[src/rtl/lc3b_types.sv]
// Shared types and widths for the L1 cache control slice.
//   line_t   : one 128-bit cache line
//   tag_t    : 9-bit stored tag
//   index_t  : 3-bit set index
//   cache_state_t : control FSM states (IDLE, WRITEBACK, ALLOCATE)
package lc3b_types;

  localparam int LINE_W   = 128;
  localparam int TAG_W    = 9;
  localparam int INDEX_W  = 3;
  localparam int OFFSET_W = 4;
  localparam int ADDR_W   = 16;

  typedef logic [LINE_W-1:0]  line_t;
  typedef logic [TAG_W-1:0]   tag_t;
  typedef logic [INDEX_W-1:0] index_t;
  typedef logic [ADDR_W-1:0]  addr_t;

  typedef enum logic [1:0] {
    IDLE      = 2'd0,
    WRITEBACK = 2'd1,
    ALLOCATE  = 2'd2
  } cache_state_t;

endpackage

[src/rtl/cache_control.sv]
// Control FSM for the 2-way set-associative L1 cache.
// Decides hit/miss from the datapath tag checks, updates LRU/dirty state on
// hits, writes back a dirty victim, then fills the missed line from pmem.
//
// Ports:
//   clk, reset                   clock, synchronous active-high reset
//   mem_read/mem_write/mem_address  CPU request (held until mem_resp)
//   mem_resp                     one-cycle request-complete pulse
//   hit, tag1_hit, tag2_hit      datapath tag-check results
//   lru_out, dirty_1, dirty_2    LRU way / dirty bits of the current set
//   tag_1, tag_2, index          stored tags and current set index
//   data_1, data_2               stored lines of both ways
//   write_set1/2, write_lru      datapath array write enables
//   lru_val, dirty_in            data for the LRU / dirty arrays
//   memcachedatamux_sel          0 = cache line, 1 = pmem_rdata
//   datamux_1_sel/datamux_2_sel  0 = line, 1 = line merged with mem_wdata
//   pmem_read/pmem_write/pmem_address/pmem_wdata/pmem_resp  physical memory
//   o_dbg_state                  current FSM state, for observation only
//
// Handshake semantics: the CPU holds its request and address until it sees
// the single-cycle mem_resp; pmem strobes are held high from state entry
// through the cycle in which pmem_resp pulses and drop the cycle after.
module cache_control
  import lc3b_types::*;
(
  input  logic                 clk,
  input  logic                 reset,
  input  logic                 mem_read,
  input  logic                 mem_write,
  input  logic [ADDR_W-1:0]    mem_address,
  output logic                 mem_resp,
  input  logic                 hit,
  input  logic                 tag1_hit,
  input  logic                 tag2_hit,
  input  logic                 lru_out,
  input  logic                 dirty_1,
  input  logic                 dirty_2,
  input  logic [TAG_W-1:0]     tag_1,
  input  logic [TAG_W-1:0]     tag_2,
  input  logic [INDEX_W-1:0]   index,
  input  logic [LINE_W-1:0]    data_1,
  input  logic [LINE_W-1:0]    data_2,
  output logic                 write_set1,
  output logic                 write_set2,
  output logic                 write_lru,
  output logic                 lru_val,
  output logic                 dirty_in,
  output logic                 memcachedatamux_sel,
  output logic                 datamux_1_sel,
  output logic                 datamux_2_sel,
  output logic                 pmem_read,
  output logic                 pmem_write,
  output logic [ADDR_W-1:0]    pmem_address,
  output logic [LINE_W-1:0]    pmem_wdata,
  input  logic                 pmem_resp,
  output cache_state_t         o_dbg_state
);

  cache_state_t r_state;
  cache_state_t w_next_state;
  logic         r_victim;      // 0 = way 1, 1 = way 2
  logic         w_victim_load;
  logic         w_request;
  logic         w_victim_dirty;

  assign w_request      = mem_read | mem_write;
  assign w_victim_dirty = lru_out ? dirty_2 : dirty_1;
  assign o_dbg_state    = r_state;

  always_ff @(posedge clk) begin
    if (reset) begin
      r_state  <= IDLE;
      r_victim <= 1'b0;
    end else begin
      r_state <= w_next_state;
      if (w_victim_load) begin
        r_victim <= lru_out;
      end
    end
  end

  always_comb begin
    w_next_state        = r_state;
    w_victim_load       = 1'b0;
    mem_resp            = 1'b0;
    write_set1          = 1'b0;
    write_set2          = 1'b0;
    write_lru           = 1'b0;
    lru_val             = 1'b0;
    dirty_in            = 1'b0;
    memcachedatamux_sel = 1'b0;
    datamux_1_sel       = 1'b0;
    datamux_2_sel       = 1'b0;
    pmem_read           = 1'b0;
    pmem_write          = 1'b0;
    pmem_address        = '0;
    pmem_wdata          = '0;

    if (reset) begin
      // Everything stays quiet while reset is held, including pmem strobes.
      w_next_state = IDLE;
    end else begin
      case (r_state)
        IDLE: begin
          if (w_request) begin
            if (hit) begin
              mem_resp  = 1'b1;
              write_lru = 1'b1;
              // LRU points at the way that was not just used.
              lru_val   = tag1_hit;
              // A simultaneous read+write is handled as a write.
              if (mem_write) begin
                dirty_in = 1'b1;
                if (tag1_hit) begin
                  write_set1    = 1'b1;
                  datamux_1_sel = 1'b1;
                end else begin
                  write_set2    = 1'b1;
                  datamux_2_sel = 1'b1;
                end
              end
            end else begin
              w_victim_load = 1'b1;
              w_next_state  = w_victim_dirty ? WRITEBACK : ALLOCATE;
            end
          end
        end

        WRITEBACK: begin
          pmem_write = 1'b1;
          if (r_victim) begin
            pmem_address = {tag_2, index, 4'b0000};
            pmem_wdata   = data_2;
          end else begin
            pmem_address = {tag_1, index, 4'b0000};
            pmem_wdata   = data_1;
          end
          if (pmem_resp) begin
            w_next_state = ALLOCATE;
          end
        end

        ALLOCATE: begin
          pmem_read           = 1'b1;
          pmem_address        = {mem_address[ADDR_W-1:OFFSET_W], 4'b0000};
          memcachedatamux_sel = 1'b1;
          if (pmem_resp) begin
            // Fill lands clean; datamux selects stay 0 so the raw pmem line
            // is written rather than a merge with CPU write data.
            if (r_victim) begin
              write_set2 = 1'b1;
            end else begin
              write_set1 = 1'b1;
            end
            w_next_state = IDLE;
          end
        end

        default: begin
          w_next_state = IDLE;
        end
      endcase
    end
  end

endmodule

[config.mk]
export PLATFORM = asap7
export DESIGN_NAME = cache_control
export DESIGN_NICKNAME = d
export VERILOG_FILES = /design/src/rtl/lc3b_types.sv /design/src/rtl/cache_control.sv
export SDC_FILE = /design/constraint.sdc
export NUM_CORES = 1
export LEC_CHECK = 0
export BUFFER_PORTS_ARGS = -buffer_cell BUFx4_ASAP7_75t_R
export CELL_PAD_IN_SITES_DETAIL_PLACEMENT = 1
export CELL_PAD_IN_SITES_GLOBAL_PLACEMENT = 1
export CORE_ASPECT_RATIO = 1.4
export CORE_UTILIZATION = 23
export CORNER = WC
export DETAILED_ROUTE_END_ITERATION = 12
export PLACE_DENSITY_LB_ADDON = 0.1
export REMOVE_ABC_BUFFERS = 1
export SKIP_LAST_GASP = 1
export SLEW_MARGIN = 10
export SYNTH_ARGS = -nofsm -noshare
export SYNTH_HDL_FRONTEND = slang
export SYNTH_SLANG_ARGS = --single-unit
[constraint.sdc]
# times in ps, capacitances in fF
create_clock -name clk -period 440 [get_ports clk]
set_input_delay 66 -clock clk [delete_from_list [all_inputs] [get_ports clk]]
set_output_delay 66 -clock clk [all_outputs]
set_load 2 [all_outputs]
==> results of run 1 <==
[layout make-up]
class,count,area [sq um]
Clock buffer,4,0.3791
Tie cell,4,0.1750
Fill cell,1590,106.2
Tap cell,128,3.732
Timing Repair Buffer,497,57.10
Timing Repair inverter,1,0.1166
Inverter,7,0.8019
Multi-Input combinational cell,437,46.17
Sequential cell,3,0.9040
[final timing paths]
| kind | depth (start not counted) | end | start |
|---|---|---|---|
| min reg2reg | 2 | o_dbg_state[1] | o_dbg_state[1] |
| max reg2reg | 5 | r_victim | r_victim |
| min | 3 | r_victim | reset |
| max | 6 | pmem_wdata[127] | r_victim |
[power by group]
part / switching, mW / total (mW) / internal (mW)
sequential: 0.00103 / 0.00856 / 0.00752
combinational: 0.0790 / 0.241 / 0.160
clock: 0.00345 / 0.0146 / 0.0112
[cell families (layout without fill, tap and decap cells)]
| kind of cell | count (synthesis) | after routing | synth area share, % |
|---|---|---|---|
| simple gates | 278 | 278 | 56.15 |
| compound gates | 159 | 159 | 29.26 |
| buf+inv | 62 | 509 | 12.76 |
| flops | 3 | 3 | 1.737 |
| other cells | 1 | 4 | 0.08683 |
[state kept, by name, indices dropped and copies added (netlist names)]
signal,flops
o_dbg_state,2
r_victim,1
[synth_stat cells, drive strengths merged]
library cell	n
TIELO	1
AO22	12
OR4	1
AND4	1
AND2	267
OAI21	1
OA211	1
NOR2	3
AND3	4
AO32	2
DFFHQN	3
BUF	55
AO21	139
INV	7
OA21	4
NAND2	2
[what timing repair did]
item | 4_1_cts | 5_1_grt
pin swaps | 44 | 14
gates resized for setup | 213 | 33
hold endpoints to repair | 0 | 0
setup buffers | 9 | 3
gates cloned | 14 | 1
endpoints found under the setup margin | 143 | 143
[metal layers]
layer  track usage, %  up-vias  share of wire (%)
M1                  -     2525                  -
M2              18.51     3147                 30
M3              20.43      575                 41
M4              7.555      306                 14
M5              9.486        0                 15
M6                  0        0                  0
M7                  0        -                  0
[worst max-delay path, delay by kind of cell, from the launching register on]
family / cells / cell delay (ps)
AND/OR/NAND/NOR: 2 / 62
AO/OA/AOI/OAI: 1 / 32
buffers and inverters: 3 / 124
flip-flops: 1 / 125
==> flow_summary_export.csv, run 1 <==
group,metric,value,unit
logic_synthesis,ys_seq_elements,3,
sta,max_freq,2.085,GHz
logic_synthesis,synth.top_cell.area_share,35.08,%
worst_setup_path,crit_path_top_delay_cell,"DFFHQNx3",
pwr,p_total,264.4,uW
sta,rsz0062_at_grt,"true",
sta,slew_headroom,72.37,%
worst_setup_path,cpPeakStageDelay,125,ps
detailed_routing,wl_m3,1121,um
clock_network,root_buffer,"BUFx4",
detailed_routing,avgRoutedWirePerCell,2.537,um
hold_path,hold_path_class,"in -> reg",
pwr,pwr_density_cell,2417,nW/um^2
sta,min_period,479.6,ps
logic_synthesis,synth_area_per_cell,0.1001,sq um
layout,stdcell_area,109.4,sq um
detailed_routing,wl_m2,810,um
sta,slew_viol_final,0,
worst_setup_path,crit_chain,"BUFx12f -> BUFx12f -> AND2x2 -> AO21x1 -> AND2x2 -> BUFx4",
placed_design,place_ws,4.813,ps
detailed_routing,vias,6553,
sta,worst_slack,-39.65,ps
placed_design,post-place-cells,1050,
logic_synthesis,synthTopCellsByArea,"AND2x2 (35%), AO21x1 (24%), AND2x4 (19%), BUFx12f (4.7%), BUFx2 (4.1%)",
pwr,peakVddDrop,0.0007980,V
clock_network,clk_pin_slew_worst_paths,15,ps
layout,fin_nets,1258,
die,row_count,64,
clock_network,htreeDepth,1,
die,die_h,19.51,um
die,die_x,14.51,um
run,cap_violations,0,
global_routing,globalRouteOverflowTotal,0,
detailed_routing,ant_nets,0,
die,core,215.6,sq um
clock_network,holdBufCountCts,0,
clock_network,cts.sinks,3,
sta,tns,-4072,ps
detailed_routing,drt_pass1_iterations,3,
die,initial_utilization,23.37,%
layout,drive_gt1_share,83.42,%
worst_setup_path,critical_path_class,"reg -> out",
clock_network,cts_made_buffers,3,
detailed_routing,detail_route.wirelength,2743,um
sta,worst_pin_slew,88.41,ps
clock_network,insertion_delay,63,ps
pwr,p_leak,2321,nW
logic_synthesis,synth_largest_area_cell,"AND2x2",
global_routing,track_usage,11.24,%
clock_network,cts.path.max_buffers,2,
clock_network,cts_tree,"done",
worst_setup_path,startpoint_type,"register",
logic_synthesis,synth-seq-area-share,1.737,%
sta,timing.hold.ws,53.24,ps
placed_design,place.gp.congestion,0.5758,
worst_setup_path,end_kind,"primary output",
global_routing,grt_max_degree,32,
outcome,violations,"negative setup slack",
layout,diodes,0,
global_routing,grt_pass1_vias,6965,
logic_synthesis,synth_area,50.37,sq um
die,dieArea,283.0,sq um
global_routing,grt_pass1_wl,3923,um
die,top_level_ports,461,
placed_design,place_hpwl,2217,um
sta,finalHoldViolCount,0,
detailed_routing,drc_errors,0,
layout,most-common-layout-cells,"BUFx4 (397), AND2x2 (149), AO21x1 (139)",
layout,final_util,50.74,%
placed_design,io_buffers,451,
worst_setup_path,r2r_slack,124,ps
layout,area_growth,117.1,%
detailed_routing,drtIter0Drc,67,
outcome,status,"finished, violations left",
sta,setup_violations,138,
detailed_routing,drt-vias-per-instance,6.062,
detailed_routing,dr_wl_m4,391,um
sta,clock_skew,0.9574,ps
worst_setup_path,crit_fanout,14,
logic_synthesis,synth_cells,503,
layout,instances_no_fill,1081,
worst_setup_path,worstPathRequired,374,ps
logic_synthesis,synth_cell_types,25,
logic_synthesis,ys_warn_count,1,
placed_design,postPlaceCellArea,96.77,sq um
layout,mostFrequentLayoutCell,"BUFx4",
worst_setup_path,arrival,414,ps
sta,post-route-period-util,109.0,%
No activity file was read; power rests on OpenSTA's default activity.
==> run 2: changes to the inputs <==
CELL_PAD_IN_SITES_GLOBAL_PLACEMENT = 2   (was 1)
CORE_UTILIZATION = 17   (was 23)
==> run 2 against run 1 <==
Net effect:
- the flow still finishes with violations (negative setup slack)
- clock skew up 0.44 ps
- sequential cell count unchanged
- largest cell class unchanged
- maximum frequency down 1.5%
- critical path type unchanged
- final area down 0.80%
- routed wire length up 7.8%
==> flow_summary_export.csv, run 2 (synthesis gave the netlist of run 1 again) <==
group,metric,value,unit
layout,stdcell_area,108.5,sq um
sta,min_period,487.1,ps
clock_network,insertion_delay,63,ps
global_routing,grt_max_degree,34,
clock_network,holdBufCountCts,0,
pwr,power_frac_seq,3.2,%
die,die_h,22.37,um
die,core,293.1,sq um
hold_path,min_from,"reset",
worst_setup_path,end_kind,"primary output",
hold_path,hold_path_class,"in -> reg",
detailed_routing,drtIter0Drc,72,
worst_setup_path,worstPathRequired,374,ps
worst_setup_path,crit_chain,"BUFx6f -> BUFx6f -> BUFx12f -> AND2x2 -> AO21x1 -> AO22x1 -> BUFx4f",
detailed_routing,detail_route.wirelength,2958,um
die,top_level_ports,461,
worst_setup_path,rr_worst_depth,5,
layout,fin_nets,1259,
run,cap_violations,0,
die,die_x,16.55,um
pwr,combinationalPowerShare,91.3,%
hold_path,hold_depth,3,
layout,largest_register_ffs,2,
worst_setup_path,crit_path_frequent_cell,"BUFx6f",
pwr,p_leak,2268,nW
pwr,switchingPower,83.48,uW
pwr,p_int,177.9,uW
worst_setup_path,critical_path_class,"reg -> out",
global_routing,grt_pass1_wl,4195,um
layout,diodes,0,
sta,rsz0062_at_grt,"true",
worst_setup_path,r2r_start,"o_dbg_state[0]",
detailed_routing,vias,6464,
worst_setup_path,crit_fanout,6,
clock_network,cts_made_buffers,3,
sta,slew_headroom,68.47,%
global_routing,track_usage,9.197,%
sta,worst_pin_slew,100.9,ps
sta,clock_skew,1.396,ps
worst_setup_path,reg2reg_to,"r_victim",
pwr,clkPwrFrac,5.5,%
placed_design,place.gp.congestion,0.5709,
worst_setup_path,startpoint_type,"register",
sta,setup_violations,141,
layout,drive_gt1_share,83.12,%
sta,slew_viol_final,0,
sta,post-route-period-util,110.7,%
pwr,p_sw_share,31.66,%
clock_network,htreeDepth,1,
clock_network,cts.sinks,3,
layout,area_growth,115.4,%
clock_network,cts.path.max_buffers,2,
layout,multi_input_area,44.67,sq um
sta,worst_slack,-47.07,ps
placed_design,postPlaceCellArea,97.34,sq um
detailed_routing,ant_nets,0,
layout,seqCellArea,0.9040,sq um
layout,fillers,1864,
worst_setup_path,r2r_slack,137,ps
placed_design,io_buffers,451,
die,row_count,75,
worst_setup_path,crit_path_top_delay_cell,"DFFHQNx3",
clock_network,clk_pin_slew_worst_paths,15,ps
detailed_routing,drc_errors,0,
outcome,violations,"negative setup slack",
detailed_routing,drt_pass1_iterations,3,
worst_setup_path,cpPeakStageDelay,120,ps
die,dieArea,370.1,sq um
clock_network,root_buffer,"BUFx4",
hold_path,holdPathEnd,"r_victim",
worst_setup_path,arrival,421,ps
pwr,peakVddDrop,0.0006345,V
placed_design,place_hpwl,2371,um
global_routing,grt_pass1_vias,6840,
pwr,p_total,263.7,uW
sta,finalHoldViolCount,0,
detailed_routing,drt-vias-per-instance,5.855,
global_routing,globalRouteOverflowTotal,0,
clock_network,cts_tree,"done",
layout,most-common-layout-cells,"BUFx4 (412), AND2x2 (174), AO21x1 (139)",
layout,mostFrequentLayoutCell,"BUFx4",
pwr,pwr_density_cell,2430,nW/um^2
outcome,status,"finished, violations left",
detailed_routing,avgRoutedWirePerCell,2.679,um
die,initial_utilization,17.19,%
sta,max_freq,2.053,GHz
-- run 2: cell count changes in the layout (fill, tap and decap cells not counted), sizes merged --
| cell | change |
|---|---|
| BUF | +1 |
-- run 2: how the worst max path moves through the flow --
stage              from                to  depth (start not counted)
2_1_floorplan  r_victim  pmem_address[15]                          3
3_3_place_gp   r_victim    pmem_wdata[80]                          6
3_5_place_dp   r_victim  pmem_address[12]                          6
4_1_cts        r_victim    pmem_wdata[34]                          6
5_1_grt        r_victim   pmem_wdata[123]                          7
6_report       r_victim   pmem_address[7]                          7
-- run 2: worst max-delay path: cells and delay by family, from the launching register on --
kind	cells	cell delay (ps)
DFF	1	120
buffers and inverters	4	130
and+or+nand+nor	1	30
AOI/OAI and AO/OA	2	74
-- run 2: area by class of cell --
class                           instances  share of cell area (%)
Tie cell                                4                  0.1612
Tap cell                              150                   4.031
Timing Repair Buffer                  498                   52.61
Sequential cell                         3                  0.8331
Timing Repair inverter                  1                  0.1075
Clock buffer                            4                  0.3494
Inverter                                7                  0.7391
Multi-Input combinational cell        437                   41.17
-- run 2: power by group through the flow --
stage               clock network (mW)  registers, mW  logic [mW]
finish                          0.0146        0.00831       0.241
global route                    0.0152        0.00835       0.252
CTS                             0.0148        0.00857       0.232
detailed placement                   0        0.00850       0.193
global placement                     0        0.00845       0.191
floorplan                            0         0.0148       0.108
-- run 2: stage by stage --
stage	setup TNS, ps	worst slack (ps)	utilization (%)	instances	hold WS, ps
after CTS	-5231	-45.95	36.03	1096	52.03
after global routing	-6651	-54.92	37.02	1104	54.11
after floorplan	-105225	-770.2	-	451	82.57
final	-5299	-47.07	37.02	1104	53.71
after detailed placement	-2.928	-0.9499	33.21	1072	122.0
after global placement	0	2.939	33.21	1072	121.3
-- run 2: what timing repair did --
action,CTS,global route
setup endpoints to repair,144,144
pin swaps,16,12
resized for setup,136,56
cloned,16,4
setup buffers,4,5
-- run 2: layer usage --
layer  part of all wire, %  wire [um]  track usage (%)
M2                      31        909            15.68
M3                      41       1222            16.74
M4                      13        387            5.813
M5                      15        439            7.561
M6                       0          0                0
M7                       0          0                0
